## src/rtl/mem_readout_if.sv

```systemverilog
`default_nettype none
// ============================================================================
// mem_readout_if : output-RAM read port plus valid/ready byte stream
// Revision 1.0
// ============================================================================
interface mem_readout_if #(
   parameter int AW = 10,
   parameter int DW = 8
);
   logic [AW-1:0] ram_addr;
   logic [DW-1:0] ram_dout;
   logic [DW-1:0] data_out;
   logic          data_valid;
   logic          data_ready;

   modport master (
      output ram_addr,
      input  ram_dout,
      output data_out,
      output data_valid,
      input  data_ready
   );

   modport slave (
      input  ram_addr,
      output ram_dout,
      input  data_out,
      input  data_valid,
      output data_ready
   );
endinterface
`default_nettype wire

```

## src/rtl/mem_readout.sv

```systemverilog
`default_nettype none
// ============================================================================
// mem_readout : streams DEPTH bytes of a sync-read RAM out with a 16-bit sum
// Revision 1.0
// ============================================================================
module mem_readout #(
   parameter int DEPTH = 1024,
   parameter int AW    = 10,
   parameter int DW    = 8
) (
   input  logic                 clk,
   input  logic                 reset,
   input  logic                 start,
   mem_readout_if.master        bus,
   output logic [15:0]          checksum,
   output logic                 busy,
   output logic                 finished
);

   localparam logic [AW-1:0] C_LAST_IDX = AW'(DEPTH - 1);
   localparam logic [AW-1:0] C_ONE      = AW'(1);

   typedef enum logic [2:0] {
      ST_IDLE = 3'd0,
      ST_ADDR = 3'd1,
      ST_WAIT = 3'd2,
      ST_SEND = 3'd3,
      ST_FIN  = 3'd4
   } state_t;

   state_t        r_state;
   state_t        w_next;
   logic [AW-1:0] r_index;
   logic [AW-1:0] r_addr;
   logic [DW-1:0] r_data;
   logic          r_valid;
   logic [15:0]   r_sum;
   logic          w_accept;
   logic          w_last;
   logic [AW-1:0] w_index_inc;

   assign w_last      = (r_index == C_LAST_IDX);
   assign w_index_inc = r_index + C_ONE;

   always_ff @(posedge clk or posedge reset) begin
      if (reset) begin
         r_state <= ST_IDLE;
      end else begin
         r_state <= w_next;
      end
   end

   always_comb begin
      w_next   = r_state;
      w_accept = 1'b0;
      busy     = 1'b0;
      finished = 1'b0;
      case (r_state)
         ST_IDLE: begin
            if (start) begin
               w_next = ST_ADDR;
            end
         end
         ST_ADDR: begin
            busy   = 1'b1;
            w_next = ST_WAIT;
         end
         ST_WAIT: begin
            busy   = 1'b1;
            w_next = ST_SEND;
         end
         ST_SEND: begin
            busy = 1'b1;
            if (bus.data_ready) begin
               w_accept = 1'b1;
               w_next   = w_last ? ST_FIN : ST_ADDR;
            end
         end
         ST_FIN: begin
            finished = 1'b1;
         end
         default: begin
            w_next = ST_IDLE;
         end
      endcase
   end

   // ADDR spends one cycle so the RAM can register the address before WAIT captures.
   always_ff @(posedge clk or posedge reset) begin
      if (reset) begin
         r_index <= '0;
         r_addr  <= '0;
         r_data  <= '0;
         r_valid <= 1'b0;
         r_sum   <= '0;
      end else begin
         case (r_state)
            ST_IDLE: begin
               if (start) begin
                  r_index <= '0;
                  r_addr  <= '0;
                  r_sum   <= '0;
               end
            end
            ST_WAIT: begin
               r_data  <= bus.ram_dout;
               r_valid <= 1'b1;
            end
            ST_SEND: begin
               if (w_accept) begin
                  r_sum   <= r_sum + 16'(r_data);
                  r_valid <= 1'b0;
                  if (!w_last) begin
                     r_index <= w_index_inc;
                     r_addr  <= w_index_inc;
                  end
               end
            end
            default: begin
            end
         endcase
      end
   end

   assign bus.ram_addr   = r_addr;
   assign bus.data_out   = r_data;
   assign bus.data_valid = r_valid;
   assign checksum       = r_sum;

endmodule
`default_nettype wire

```

## src/flat_wrapper.sv

```systemverilog
// flat-port wrapper written by rule: the top's interface ports become plain ports
module mem_readout_flat 
#(
   parameter int DEPTH = 1024,
   parameter int AW    = 10,
   parameter int DW    = 8
)
  (clk, reset, start, checksum, busy, finished, bus_ram_addr, bus_ram_dout, bus_data_out, bus_data_valid, bus_data_ready);
  mem_readout_if #(.AW(AW), .DW(DW)) bus_i ();
  input  logic clk;
  input  logic reset;
  input  logic start;
  output logic [15:0] checksum;
  output logic busy;
  output logic finished;
  output wire logic [$bits(bus_i.ram_addr)-1:0] bus_ram_addr;
  input wire logic [$bits(bus_i.ram_dout)-1:0] bus_ram_dout;
  output wire logic [$bits(bus_i.data_out)-1:0] bus_data_out;
  output wire logic [$bits(bus_i.data_valid)-1:0] bus_data_valid;
  input wire logic [$bits(bus_i.data_ready)-1:0] bus_data_ready;
  assign bus_ram_addr = bus_i.ram_addr;
  assign bus_i.ram_dout = bus_ram_dout;
  assign bus_data_out = bus_i.data_out;
  assign bus_data_valid = bus_i.data_valid;
  assign bus_i.data_ready = bus_data_ready;
  mem_readout #(.DEPTH(DEPTH), .AW(AW), .DW(DW)) u_core (.clk(clk), .reset(reset), .start(start), .bus(bus_i), .checksum(checksum), .busy(busy), .finished(finished));
endmodule
```

## config.mk

```make
export PLATFORM = asap7
export DESIGN_NAME = mem_readout_flat
export DESIGN_NICKNAME = d
export VERILOG_FILES = /design/src/rtl/mem_readout_if.sv /design/src/rtl/mem_readout.sv /design/src/flat_wrapper.sv
export SDC_FILE = /design/constraint.sdc
export NUM_CORES = 1
export LEC_CHECK = 0
export ABC_AREA = 1
export BUFFER_PORTS_ARGS = -buffer_cell BUFx3_ASAP7_75t_R
export CAP_MARGIN = 10
export CORE_MARGIN = 1
export CORE_UTILIZATION = 40
export CORNER = TC
export DETAILED_ROUTE_END_ITERATION = 16
export GPL_TIMING_DRIVEN = 0
export PLACE_DENSITY = 0.57
export SYNTH_ARGS = -nofsm -noshare
export SYNTH_HDL_FRONTEND = slang
export SYNTH_SLANG_ARGS = --single-unit
```

## constraint.sdc

```tcl
# times in ps, capacitances in fF
create_clock -name clk -period 504 [get_ports clk]
set_clock_uncertainty 10 [all_clocks]
set_input_delay 100.8 -clock clk [delete_from_list [all_inputs] [get_ports clk]]
set_output_delay 100.8 -clock clk [all_outputs]
set_load 2 [all_outputs]
```

==> results of run 1 <==
==> power by group through the flow <==
stage / clock [mW] / sequential [mW] / combinational (mW)
2_1_floorplan: 0 / 0.157 / 0.262
3_3_place_gp: 0 / 0.162 / 0.329
3_5_place_dp: 0 / 0.162 / 0.332
4_1_cts: 0.0616 / 0.159 / 0.333
5_1_grt: 0.0634 / 0.162 / 0.349
6_report: 0.0602 / 0.158 / 0.330
==> critical path: cells and delay by family, from the launching register on <==
kind	cells	cell delay, ps
buffers and inverters	1	19
DFF	1	85
and+or+nand+nor	2	69
==> metrics by stage <==
step / cell area (µm²) / power, mW / hold WS, ps / util
after global routing: 47.8 / 0.574 / 45.3 / 0.503
final: 47.8 / 0.548 / 49.4 / 0.503
after floorplan: 40.2 / 0.419 / 48.2 / -
after detailed placement: 46.9 / 0.494 / 52.2 / 0.494
after CTS: 47.8 / 0.554 / 47.7 / 0.503
after global placement: 46.5 / 0.491 / 50.8 / 0.490
==> registers in the layout, indices dropped and copies added (netlist names) <==
register / count
u_core.bus.ram_addr: 10
u_core.bus.data_out: 8
u_core.bus.data_valid: 1
u_core.checksum: 16
u_core.r_state: 3
==> cells by family (layout without fill, tap and decap cells) <==
family / Yosys count / after routing / share of synthesized area
simple gates: 118 / 118 / 0.308
compound gates: 67 / 67 / 0.189
buf+inv: 64 / 122 / 0.0793
flops: 38 / 38 / 0.373
xor+xnor: 9 / 9 / 0.0374
fa+ha+maj: 3 / 3 / 0.0121
other cells: 1 / 38 / 0.00113
==> how the worst max path moves through the flow <==
stage and end:
6_report busy, 5_1_grt busy, 2_1_floorplan u_core.bus.ram_addr[0]$_DFFE_PP0P_, 4_1_cts busy, 3_5_place_dp u_core.bus.ram_addr[3]$_DFFE_PP0P_, 3_3_place_gp u_core.bus.ram_addr[3]$_DFFE_PP0P_
==> metal layers <==
layer	share of wire	global-route usage	wire length, µm	vias up
M1	-	-	-	1085
M2	0.40	0.144	285	1457
M3	0.48	0.132	340	99
M4	0.065	0.0215	46	36
M5	0.045	0.0202	32	0
M6	0	0	0	0
M7	0	0	0	-
==> cells in the final DEF, fill, tap and decap left out <==
master / n
NAND2x2: 4
NOR3x2: 1
XNOR2x2: 2
BUFx8: 3
NAND3x2: 2
BUFx3: 49
OAI22x1: 4
NOR2x2: 2
OAI21x1: 22
AOI21x1: 7
BUFx10: 2
AND2x2: 8
AO32x1: 1
FAx1: 1
AO21x1: 20
OR3x1: 1
TIEHIx1: 38
NOR2x1: 36
INVx2: 6
INVx4: 1
NAND2x1: 43
NAND3x1: 3
NOR3x1: 5
MAJx2: 2
DFFASRHQNx1: 38
AND3x1: 11
BUFx2: 8
OA21x2: 9
XOR2x2: 7
OR4x1: 2
INVx1: 53
AO22x1: 4
==> cell type report <==
class	instances	area, µm²	area share
plain buffers	4	0.306	0.00640
clock buffers	8	0.889	0.0186
inverters	60	2.76	0.0576
multi-input cells	197	21.1	0.441
flip-flops and latches	38	14.4	0.301
well taps	72	2.10	0.0439
tie cells	38	1.66	0.0348
repair buffers	50	4.61	0.0964
==> results.yml, run 1 <==
placement:
  hpwlAfterDp_um: 569
  post-place-ws_ps: 180
  placedCellCount: 459
  finalWeightedCongestion: 0.515
  port-buffer-count: 48
die:
  dieArea_um2: 140
  chipWidth_um: 11.8
  ios: 49
  core_um2: 95.0
  start_util: 0.406
  fp-row-count: 36
  die_h_um: 11.8
global_route:
  grt_pass1_wl_um: 1170
  grt_pass1_vias: 2607
  grt-ovfl-total: 0
  grt_max_degree: 16
  grt_usage: 0.0647
yosys:
  yosys_warnings: 1
  synth-async-reset-ratio: 1.00
  synth_seq_cells: 38
  synth.top_cell.area_share: 0.373
  synth.distinct_cells: 30
  yosysSeqAreaShare: 0.373
  synth_common_cells: "53 x INVx1, 43 x NAND2x1, 38 x DFFASRHQNx1"
  synthFlopType: "DFFASRHQNx1"
  synth.area.top_cells: "DFFASRHQNx1 37%, NAND2x1 9.7%, NOR2x1 8.2%"
  yosysMostFrequentCell: "INVx1"
  synth_area_um2: 38.6
  synth_area_leader_cell: "DFFASRHQNx1"
  syn_area_per_cell_um2: 0.129
  synthCells: 300
cts:
  cts_post_setup_buffers_inserted: 0
  cts_hold_repair.buffers: 0
  cts_root_buffer: "BUFx2"
  clockBufferDepth: 2
  clk_pin_slew_ps: 38
  htree_levels: 2
  cts.sink_count: 38
  cts_tree: "done"
  postCtsResizedCells: 0
  clock_latency_ps: 54
  cts_buffers: 5
cells_and_area:
  fillCellCount: 548
  area_growth_pct: 23.9
  drive_above_1_share: 0.268
  n_antenna_cell: 0
  num-nets-final: 407
  fin_cells: 467
power_and_ir_drop:
  leakagePower_nw: 34.0
  seqPwrFrac: 0.289
  pwr-share-clk: 0.110
  p_switching_mw: 0.255
  power_density_nw_per_um2: 11500
  swShare: 0.466
  p_comb_frac: 0.601
  peakVddDrop_mv: 3.29
  p_int_mw: 0.293
timing:
  slew_violations: 0
  fin_setup_tns_ps: 0
  setup_viol: 0
  period_share: 0.673
  worstMarginPinSlew_ps: 115
  rsz0062_at_grt: "no"
  relSlewSlack: 0.641
  fin_crit_ps: 339
  hold_violations: 0
  worst_slack_ps: 165
  max_freq_mhz: 2950
worst_setup_path:
  crit_chain: "NAND2x1, AND2x2, BUFx3"
  slowest_stage: "DFFASRHQNx1"
  slowest_delay_ps: 85
  critPathCaptureType: "output pin"
  cp.required_ps: 393
  crit_start: "u_core.r_state[0]$_DFFE_PP0P_"
  arrival_ps: 229
  worst_setup_path_start_kind: "flip-flop"
  r2r_slack_ps: 178
  ff2ff_path_depth: 8
  worstReg2RegStart: "u_core.bus.ram_addr[0]$_DFFE_PP0P_"
  crit_path_max_fanout: 4
  worst-setup-path-type: "flip-flop to output pin"
  r2r-end: "u_core.bus.ram_addr[7]$_DFFE_PP0P_"
drt:
  drt_first_pass_iters: 2
  postRouteAntennaNets: 0
  num_vias: 2677
  dr.first_iter.drc_count: 56
  vias_per_cell: 5.73
  wire_per_inst_um: 1.51
  drc: 0
  drt-total-wl_um: 704
run_status:
  status: "finished, final reports clean"
job:
  maxCapViolCount: 0
min_path:
  hold_path_class: "primary input to asynchronous set/reset pin"
Note: power is estimated with default switching activity, not from simulation.
==> run 2, diff against run 1 <==
--- a/config.mk
+++ b/config.mk
@@ -5,7 +5,7 @@
 export SDC_FILE = /design/constraint.sdc
 export NUM_CORES = 1
 export LEC_CHECK = 0
-export ABC_AREA = 1
+export ABC_AREA = 0
 export BUFFER_PORTS_ARGS = -buffer_cell BUFx3_ASAP7_75t_R
 export CAP_MARGIN = 10
 export CORE_MARGIN = 1
@@ -13,7 +13,7 @@
 export CORNER = TC
 export DETAILED_ROUTE_END_ITERATION = 16
 export GPL_TIMING_DRIVEN = 0
-export PLACE_DENSITY = 0.57
+export PLACE_DENSITY = 0.58
 export SYNTH_ARGS = -nofsm -noshare
 export SYNTH_HDL_FRONTEND = slang
 export SYNTH_SLANG_ARGS = --single-unit
==> constraint.sdc (replaced) <==
# times in ps, capacitances in fF
create_clock -name clk -period 355 [get_ports clk]
set_clock_uncertainty 10 [all_clocks]
set_input_delay 71 -clock clk [delete_from_list [all_inputs] [get_ports clk]]
set_output_delay 71 -clock clk [all_outputs]
set_load 2 [all_outputs]
==> run 2 against run 1 <==
  * Setup slack got worse by 150 ps
  * Worst hold slack lost 44 ps
  * Clock-buffer cell count down 1
  * Final area is 4.0% lower
  * Final cell count is 6.4% lower
  * Non-clock buffer count rose by 16
  * Critical endpoint is now u_core.checksum[14]$_DFFE_PP0P_
  * Register-to-register slack worse by 160 ps
  * Via count fell by 0.34%
  * First-iteration DRC count up 41%
==> results.yml, run 2 <==
cells_and_area:
  num-nets-final: 379
  n_antenna_cell: 0
  fillCellCount: 528
  mostFrequentLayoutCells: "56 x BUFx3, 40 x INVx1, 38 x DFFASRHQNx1, 38 x TIEHIx1, 20 x OAI21x1"
  largest_register_ffs: 16
  drive_above_1_share: 0.422
  final_cell_area_um2: 45.9
  layout_commonest_cell: "BUFx3"
  area_growth_pct: 25.8
placement:
  place_area_um2: 44.7
  finalWeightedCongestion: 0.502
  hpwlAfterDp_um: 522
  port-buffer-count: 48
  post-place-ws_ps: 12.8
cts:
  cts_buffers: 5
  clockBufferDepth: 2
  clock_latency_ps: 54
  cts_hold_repair.buffers: 0
  cts_root_buffer: "BUFx2"
  clk_pin_slew_ps: 39
  htree_levels: 2
  cts.sink_count: 38
  cts_tree: "done"
timing:
  period_share: 0.958
  worst_slack_ps: 15.1
  relSlewSlack: 0.791
  max_freq_mhz: 2940
  rsz0062_at_grt: "no"
  hold_ws_ps: 5.66
  hold_violations: 0
  setup_viol: 0
  fin_crit_ps: 340
  fin_setup_tns_ps: 0
  worstMarginPinSlew_ps: 66.9
  slew_violations: 0
worst_setup_path:
  cp.required_ps: 383
  arrival_ps: 368
  worstReg2RegStart: "u_core.bus.data_out[1]$_DFFE_PP0P_"
  slowest_stage: "DFFASRHQNx1"
  slowest_delay_ps: 75
  crit_start: "u_core.bus.data_out[1]$_DFFE_PP0P_"
  crit_buf_inv: 2
  worst-setup-path-type: "flip-flop to flip-flop"
  critPathCaptureType: "flip-flop"
  crit_chain: "INVx1, FAx1, MAJx2, OA221x2, NOR2x1, AOI21x1, BUFx3, OAI21x1, AND3x1"
  worst_setup_path_start_kind: "flip-flop"
  crit_family: "flip-flops"
  crit_path_max_fanout: 10
drt:
  vias_per_cell: 6.11
  drc: 0
  dr.first_iter.drc_count: 79
  num_vias: 2668
  postRouteAntennaNets: 0
  drt_first_pass_iters: 2
  wire_per_inst_um: 1.59
  drt-total-wl_um: 694
yosys:
  synth_common_cells: "42 x INVx1, 38 x DFFASRHQNx1, 20 x OAI21x1"
  synth_area_leader_cell: "DFFASRHQNx1"
  yosys_warnings: 1
  synth-async-reset-ratio: 1.00
  yosysMostFrequentCell: "INVx1"
  yosysSeqAreaShare: 0.395
  synth.distinct_cells: 36
  syn_area_per_cell_um2: 0.136
  synthFlopType: "DFFASRHQNx1"
  synth.area.top_cells: "DFFASRHQNx1 39%, OAI21x1 6.4%, INVx1 5.0%"
  synthCells: 269
  synth_area_um2: 36.5
  synth_seq_cells: 38
  synth.top_cell.area_share: 0.395
power_and_ir_drop:
  finalPower_mw: 0.971
  power_density_nw_per_um2: 21200
  leakagePower_nw: 33.7
  peakVddDrop_mv: 5.50
die:
  core_um2: 89.8
  ios: 49
  start_util: 0.406
  dieArea_um2: 133
  fp-row-count: 35
  die_h_um: 11.5
  chipWidth_um: 11.5
global_route:
  grt_pass1_wl_um: 1140
  grtUsagem4: 0.0235
  grt_max_degree: 29
  use_m2: 0.146
  grt-ovfl-total: 0
  busiest_layer: "M2"
  use_m3: 0.129
  grt_usage: 0.0649
  grt_pass1_vias: 2461
job:
  maxCapViolCount: 0
min_path:
  hold_path_class: "primary input to asynchronous set/reset pin"
run_status:
  status: "finished, final reports clean"
run 2: cell types whose count changed after synthesis, sizes merged, moves of 6 or more:
cell / previous run / this run
NAND2: 47 / 11
XNOR2: 2 / 10
NOR2: 38 / 7
OR3: 1 / 14
NOR3: 6 / 0
OA211: 0 / 7
BUF: 4 / 17
OA21: 9 / 18
OR2: 0 / 9
INV: 60 / 43
run 2: worst register-to-register path, stage by stage, from the launching register on:
cell and delay (ps):
DFFASRHQNx1 75, INVx1 25, FAx1 29, MAJx2 39
OA221x2 35, NOR2x1 19, AOI21x1 18, BUFx3 31
OAI21x1 17, AND3x1 26
run 2: kinds of logic after synthesis:
| logic type | Yosys count | share of synthesized area |
|---|---|---|
| buffers and inverters | 60 | 0.0935 |
| AO/OA/AOI/OAI | 81 | 0.257 |
| adder cells (fa/ha/maj) | 7 | 0.0272 |
| other | 1 | 0.00120 |
| XOR/XNOR | 12 | 0.0532 |
| AND/OR/NAND/NOR | 70 | 0.173 |
| flip-flops | 38 | 0.395 |
run 2: final timing paths:
kind / slack [ps] / end / cells past startpoint
worst max register to register: 15 / u_core.checksum[14]$_DFFE_PP0P_ / 9
worst min register to register: 54 / u_core.bus.ram_addr[9]$_DFFE_PP0P_ / 1
min in group clk: 20 / u_core.bus.data_out[4]$_DFFE_PP0P_ / 2
worst max-delay path: 15 / u_core.checksum[14]$_DFFE_PP0P_ / 9
worst min-delay path: 6 / u_core.checksum[12]$_DFFE_PP0P_ / 2
max in group asynchronous: 265 / u_core.r_state[1]$_DFFE_PP0P_ / 3
run 2: area by class of cell:
| class | count | area, µm² | area share |
|---|---|---|---|
| clock inverter | 1 | 0.0729 | 0.00159 |
| sequential | 38 | 14.4 | 0.314 |
| clock buffer | 7 | 0.773 | 0.0168 |
| inverter | 43 | 1.92 | 0.0419 |
| buffer | 17 | 1.52 | 0.0330 |
| timing repair buffer | 53 | 4.87 | 0.106 |
| tie | 38 | 1.66 | 0.0362 |
| multi-input combinational | 170 | 18.6 | 0.406 |
| tap | 70 | 2.04 | 0.0445 |
run 2: routing by layer:
| metal | vias up | wire length (µm) |
|---|---|---|
| M7 | - | 0 |
| M6 | 0 | 0 |
| M5 | 0 | 24 |
| M4 | 29 | 40 |
| M3 | 78 | 335 |
| M2 | 1508 | 293 |
| M1 | 1053 | - |
run 2: report_power, final:
part	leakage, nW	total (mW)	internal, mW	switching, mW
clock	1.03	0.0845	0.0391	0.0454
combinational	26.3	0.624	0.336	0.288
sequential	6.43	0.263	0.197	0.0659
total	33.7	0.971	0.572	0.399
run 2: stage by stage:
step | utilization | std cells
after floorplan | - | 306
after detailed placement | 0.497 | 425
after CTS | 0.507 | 433
after global routing | 0.511 | 437
after global placement | 0.494 | 424
final | 0.511 | 437
run 2: timing repair:
| item | 4_1_cts | 5_1_grt |
|---|---|---|
| setup endpoints to repair | 0 | 5 |
| setup buffers | 0 | 4 |
| gates resized for setup | 0 | 1 |
==> run 3, diff against run 2 <==
--- a/config.mk
+++ b/config.mk
@@ -8,12 +8,12 @@
 export ABC_AREA = 0
 export BUFFER_PORTS_ARGS = -buffer_cell BUFx3_ASAP7_75t_R
 export CAP_MARGIN = 10
-export CORE_MARGIN = 1
-export CORE_UTILIZATION = 40
+export CORE_MARGIN = 3
+export CORE_UTILIZATION = 57
 export CORNER = TC
 export DETAILED_ROUTE_END_ITERATION = 16
 export GPL_TIMING_DRIVEN = 0
-export PLACE_DENSITY = 0.58
+export PLACE_DENSITY = 0.78
 export SYNTH_ARGS = -nofsm -noshare
 export SYNTH_HDL_FRONTEND = slang
 export SYNTH_SLANG_ARGS = --single-unit
==> run 3 against run 2 <==
  * Die area grew 47%
  * Final cell count shrank 3.9%
  * Sequential power hardly changed
  * First-iteration DRC count shrank 47%
  * Worst hold slack gained 13 ps
  * Combinational power shrank 1%
  * Non-clock buffer count fell by 3
  * Largest power group unchanged
  * Setup slack lost 3.9 ps
==> results.yml, run 3 (synthesized netlist as in run 2, its figures left out) <==
run_status:
  status: "finished, final reports clean"
timing:
  max_freq_mhz: 2910
  fin_crit_ps: 344
  slew_violations: 0
  period_share: 0.969
  fin_setup_tns_ps: 0
  setup_viol: 0
  relSlewSlack: 0.705
  rsz0062_at_grt: "no"
  hold_violations: 0
  worstMarginPinSlew_ps: 94.5
cts:
  clock_latency_ps: 54
  cts_buffers: 5
  clockBufferDepth: 2
  postCtsResizedCells: 0
  cts.sink_count: 38
  cts_hold_repair.buffers: 0
  cts_root_buffer: "BUFx2"
  cts_post_setup_buffers_inserted: 0
  cts_tree: "done"
  clk_pin_slew_ps: 37
  htree_levels: 2
cells_and_area:
  drive_above_1_share: 0.412
  n_antenna_cell: 0
  fillCellCount: 326
  num-nets-final: 376
  area_growth_pct: 23.6
  final_cell_area_um2: 45.1
  mostFrequentLayoutCells: "52 x BUFx3, 42 x INVx1, 38 x DFFASRHQNx1, 38 x TIEHIx1, 20 x OAI21x1"
  largest_register_ffs: 16
  layout_commonest_cell: "BUFx3"
min_path:
  hold_path_class: "primary input to asynchronous set/reset pin"
die:
  dieArea_um2: 196
  core_um2: 60.0
  fp-row-count: 28
  chipWidth_um: 14.0
  ios: 49
  die_h_um: 14.0
  start_util: 0.608
job:
  maxCapViolCount: 0
drt:
  drt_first_pass_iters: 4
  postRouteAntennaNets: 0
  vias_per_cell: 6.42
  drc: 0
  num_vias: 2697
  dr.first_iter.drc_count: 42
  drt-total-wl_um: 760
  wire_per_inst_um: 1.81
worst_setup_path:
  critPathCaptureType: "flip-flop"
  cp.required_ps: 381
  r2r_slack_ps: 11
  worst_setup_path_start_kind: "flip-flop"
  arrival_ps: 370
  crit_path_max_fanout: 10
  worst-setup-path-type: "flip-flop to flip-flop"
power_and_ir_drop:
  peakVddDrop_mv: 5.27
  power_density_nw_per_um2: 21400
  finalPower_mw: 0.963
  leakagePower_nw: 33.2
global_route:
  grt-ovfl-total: 0
  grt_max_degree: 17
  grt_pass1_wl_um: 1180
  grt_usage: 0.0465
  grt_pass1_vias: 2422
placement:
  place_area_um2: 44.3
  finalWeightedCongestion: 0.552
  hpwlAfterDp_um: 609
  port-buffer-count: 48
-- run 3: cell types whose count changed in the layout (fill, tap and decap cells not counted) --
| cell | previous run | this run |
|---|---|---|
| BUFx3 | 56 | 52 |
| INVx2 | 3 | 1 |
| BUFx2 | 15 | 16 |
| INVx3 | 1 | 0 |
| BUFx6f | 3 | 4 |
| BUFx8 | 0 | 1 |
| INVx1 | 40 | 42 |
| BUFx16f | 1 | 0 |
-- run 3: where the power goes --
group | total [mW] | switching [mW] | internal [mW]
Combinational | 0.618 | 0.289 | 0.328
Sequential | 0.266 | 0.0686 | 0.197
Clock | 0.0792 | 0.0409 | 0.0382
Total | 0.963 | 0.399 | 0.564
-- run 3: path summary, 6_finish.rpt --
| check | from | to | cells after the start |
|---|---|---|---|
| min in group clk | bus_ram_dout[4] | u_core.bus.data_out[4]$_DFFE_PP0P_ | 2 |
| max | u_core.checksum[1]$_DFFE_PP0P_ | u_core.checksum[14]$_DFFE_PP0P_ | 9 |
| min | reset | u_core.checksum[7]$_DFFE_PP0P_ | 2 |
| max in group asynchronous | reset | u_core.checksum[1]$_DFFE_PP0P_ | 4 |
| min reg2reg | u_core.bus.ram_addr[9]$_DFFE_PP0P_ | u_core.bus.ram_addr[9]$_DFFE_PP0P_ | 1 |
| max reg2reg | u_core.checksum[1]$_DFFE_PP0P_ | u_core.checksum[14]$_DFFE_PP0P_ | 9 |
-- run 3: final cells by class --
type	count	area [µm²]	area share
multi-input cells	170	18.6	0.413
well taps	56	1.63	0.0362
clock buffers	8	0.816	0.0181
inverters	43	1.90	0.0420
flip-flops and latches	38	14.4	0.319
plain buffers	17	1.52	0.0336
repair buffers	50	4.55	0.101
tie cells	38	1.66	0.0369
-- run 3: per-layer routing --
| layer | GRT usage | up-vias | routed length [µm] |
|---|---|---|---|
| M1 | - | 1047 | - |
| M2 | 0.0885 | 1477 | 247 |
| M3 | 0.0920 | 138 | 376 |
| M4 | 0.0288 | 35 | 90 |
| M5 | 0.0184 | 0 | 46 |
| M6 | 0 | 0 | 0 |
| M7 | 0 | - | 0 |
-- run 3: worst max-delay path: stages, from the launching register on --
cell and delay (ps):
DFFASRHQNx1 74, INVx1 27, FAx1 32, MAJx2 39, OA221x2 34, NOR2x1 19, AOI21x1 18, BUFx3 31
OAI21x1 16, AND3x1 26
-- run 3: stage by stage --
step	hold WS [ps]	worst slack (ps)	utilization	cells
after floorplan	51.6	27.6	-	306
after global placement	55.6	19.3	0.732	410
after detailed placement	56.9	15.9	0.738	412
after CTS	19.6	12.3	0.751	420
after global routing	16.4	1.03	0.751	420
final	18.4	11.2	0.751	420
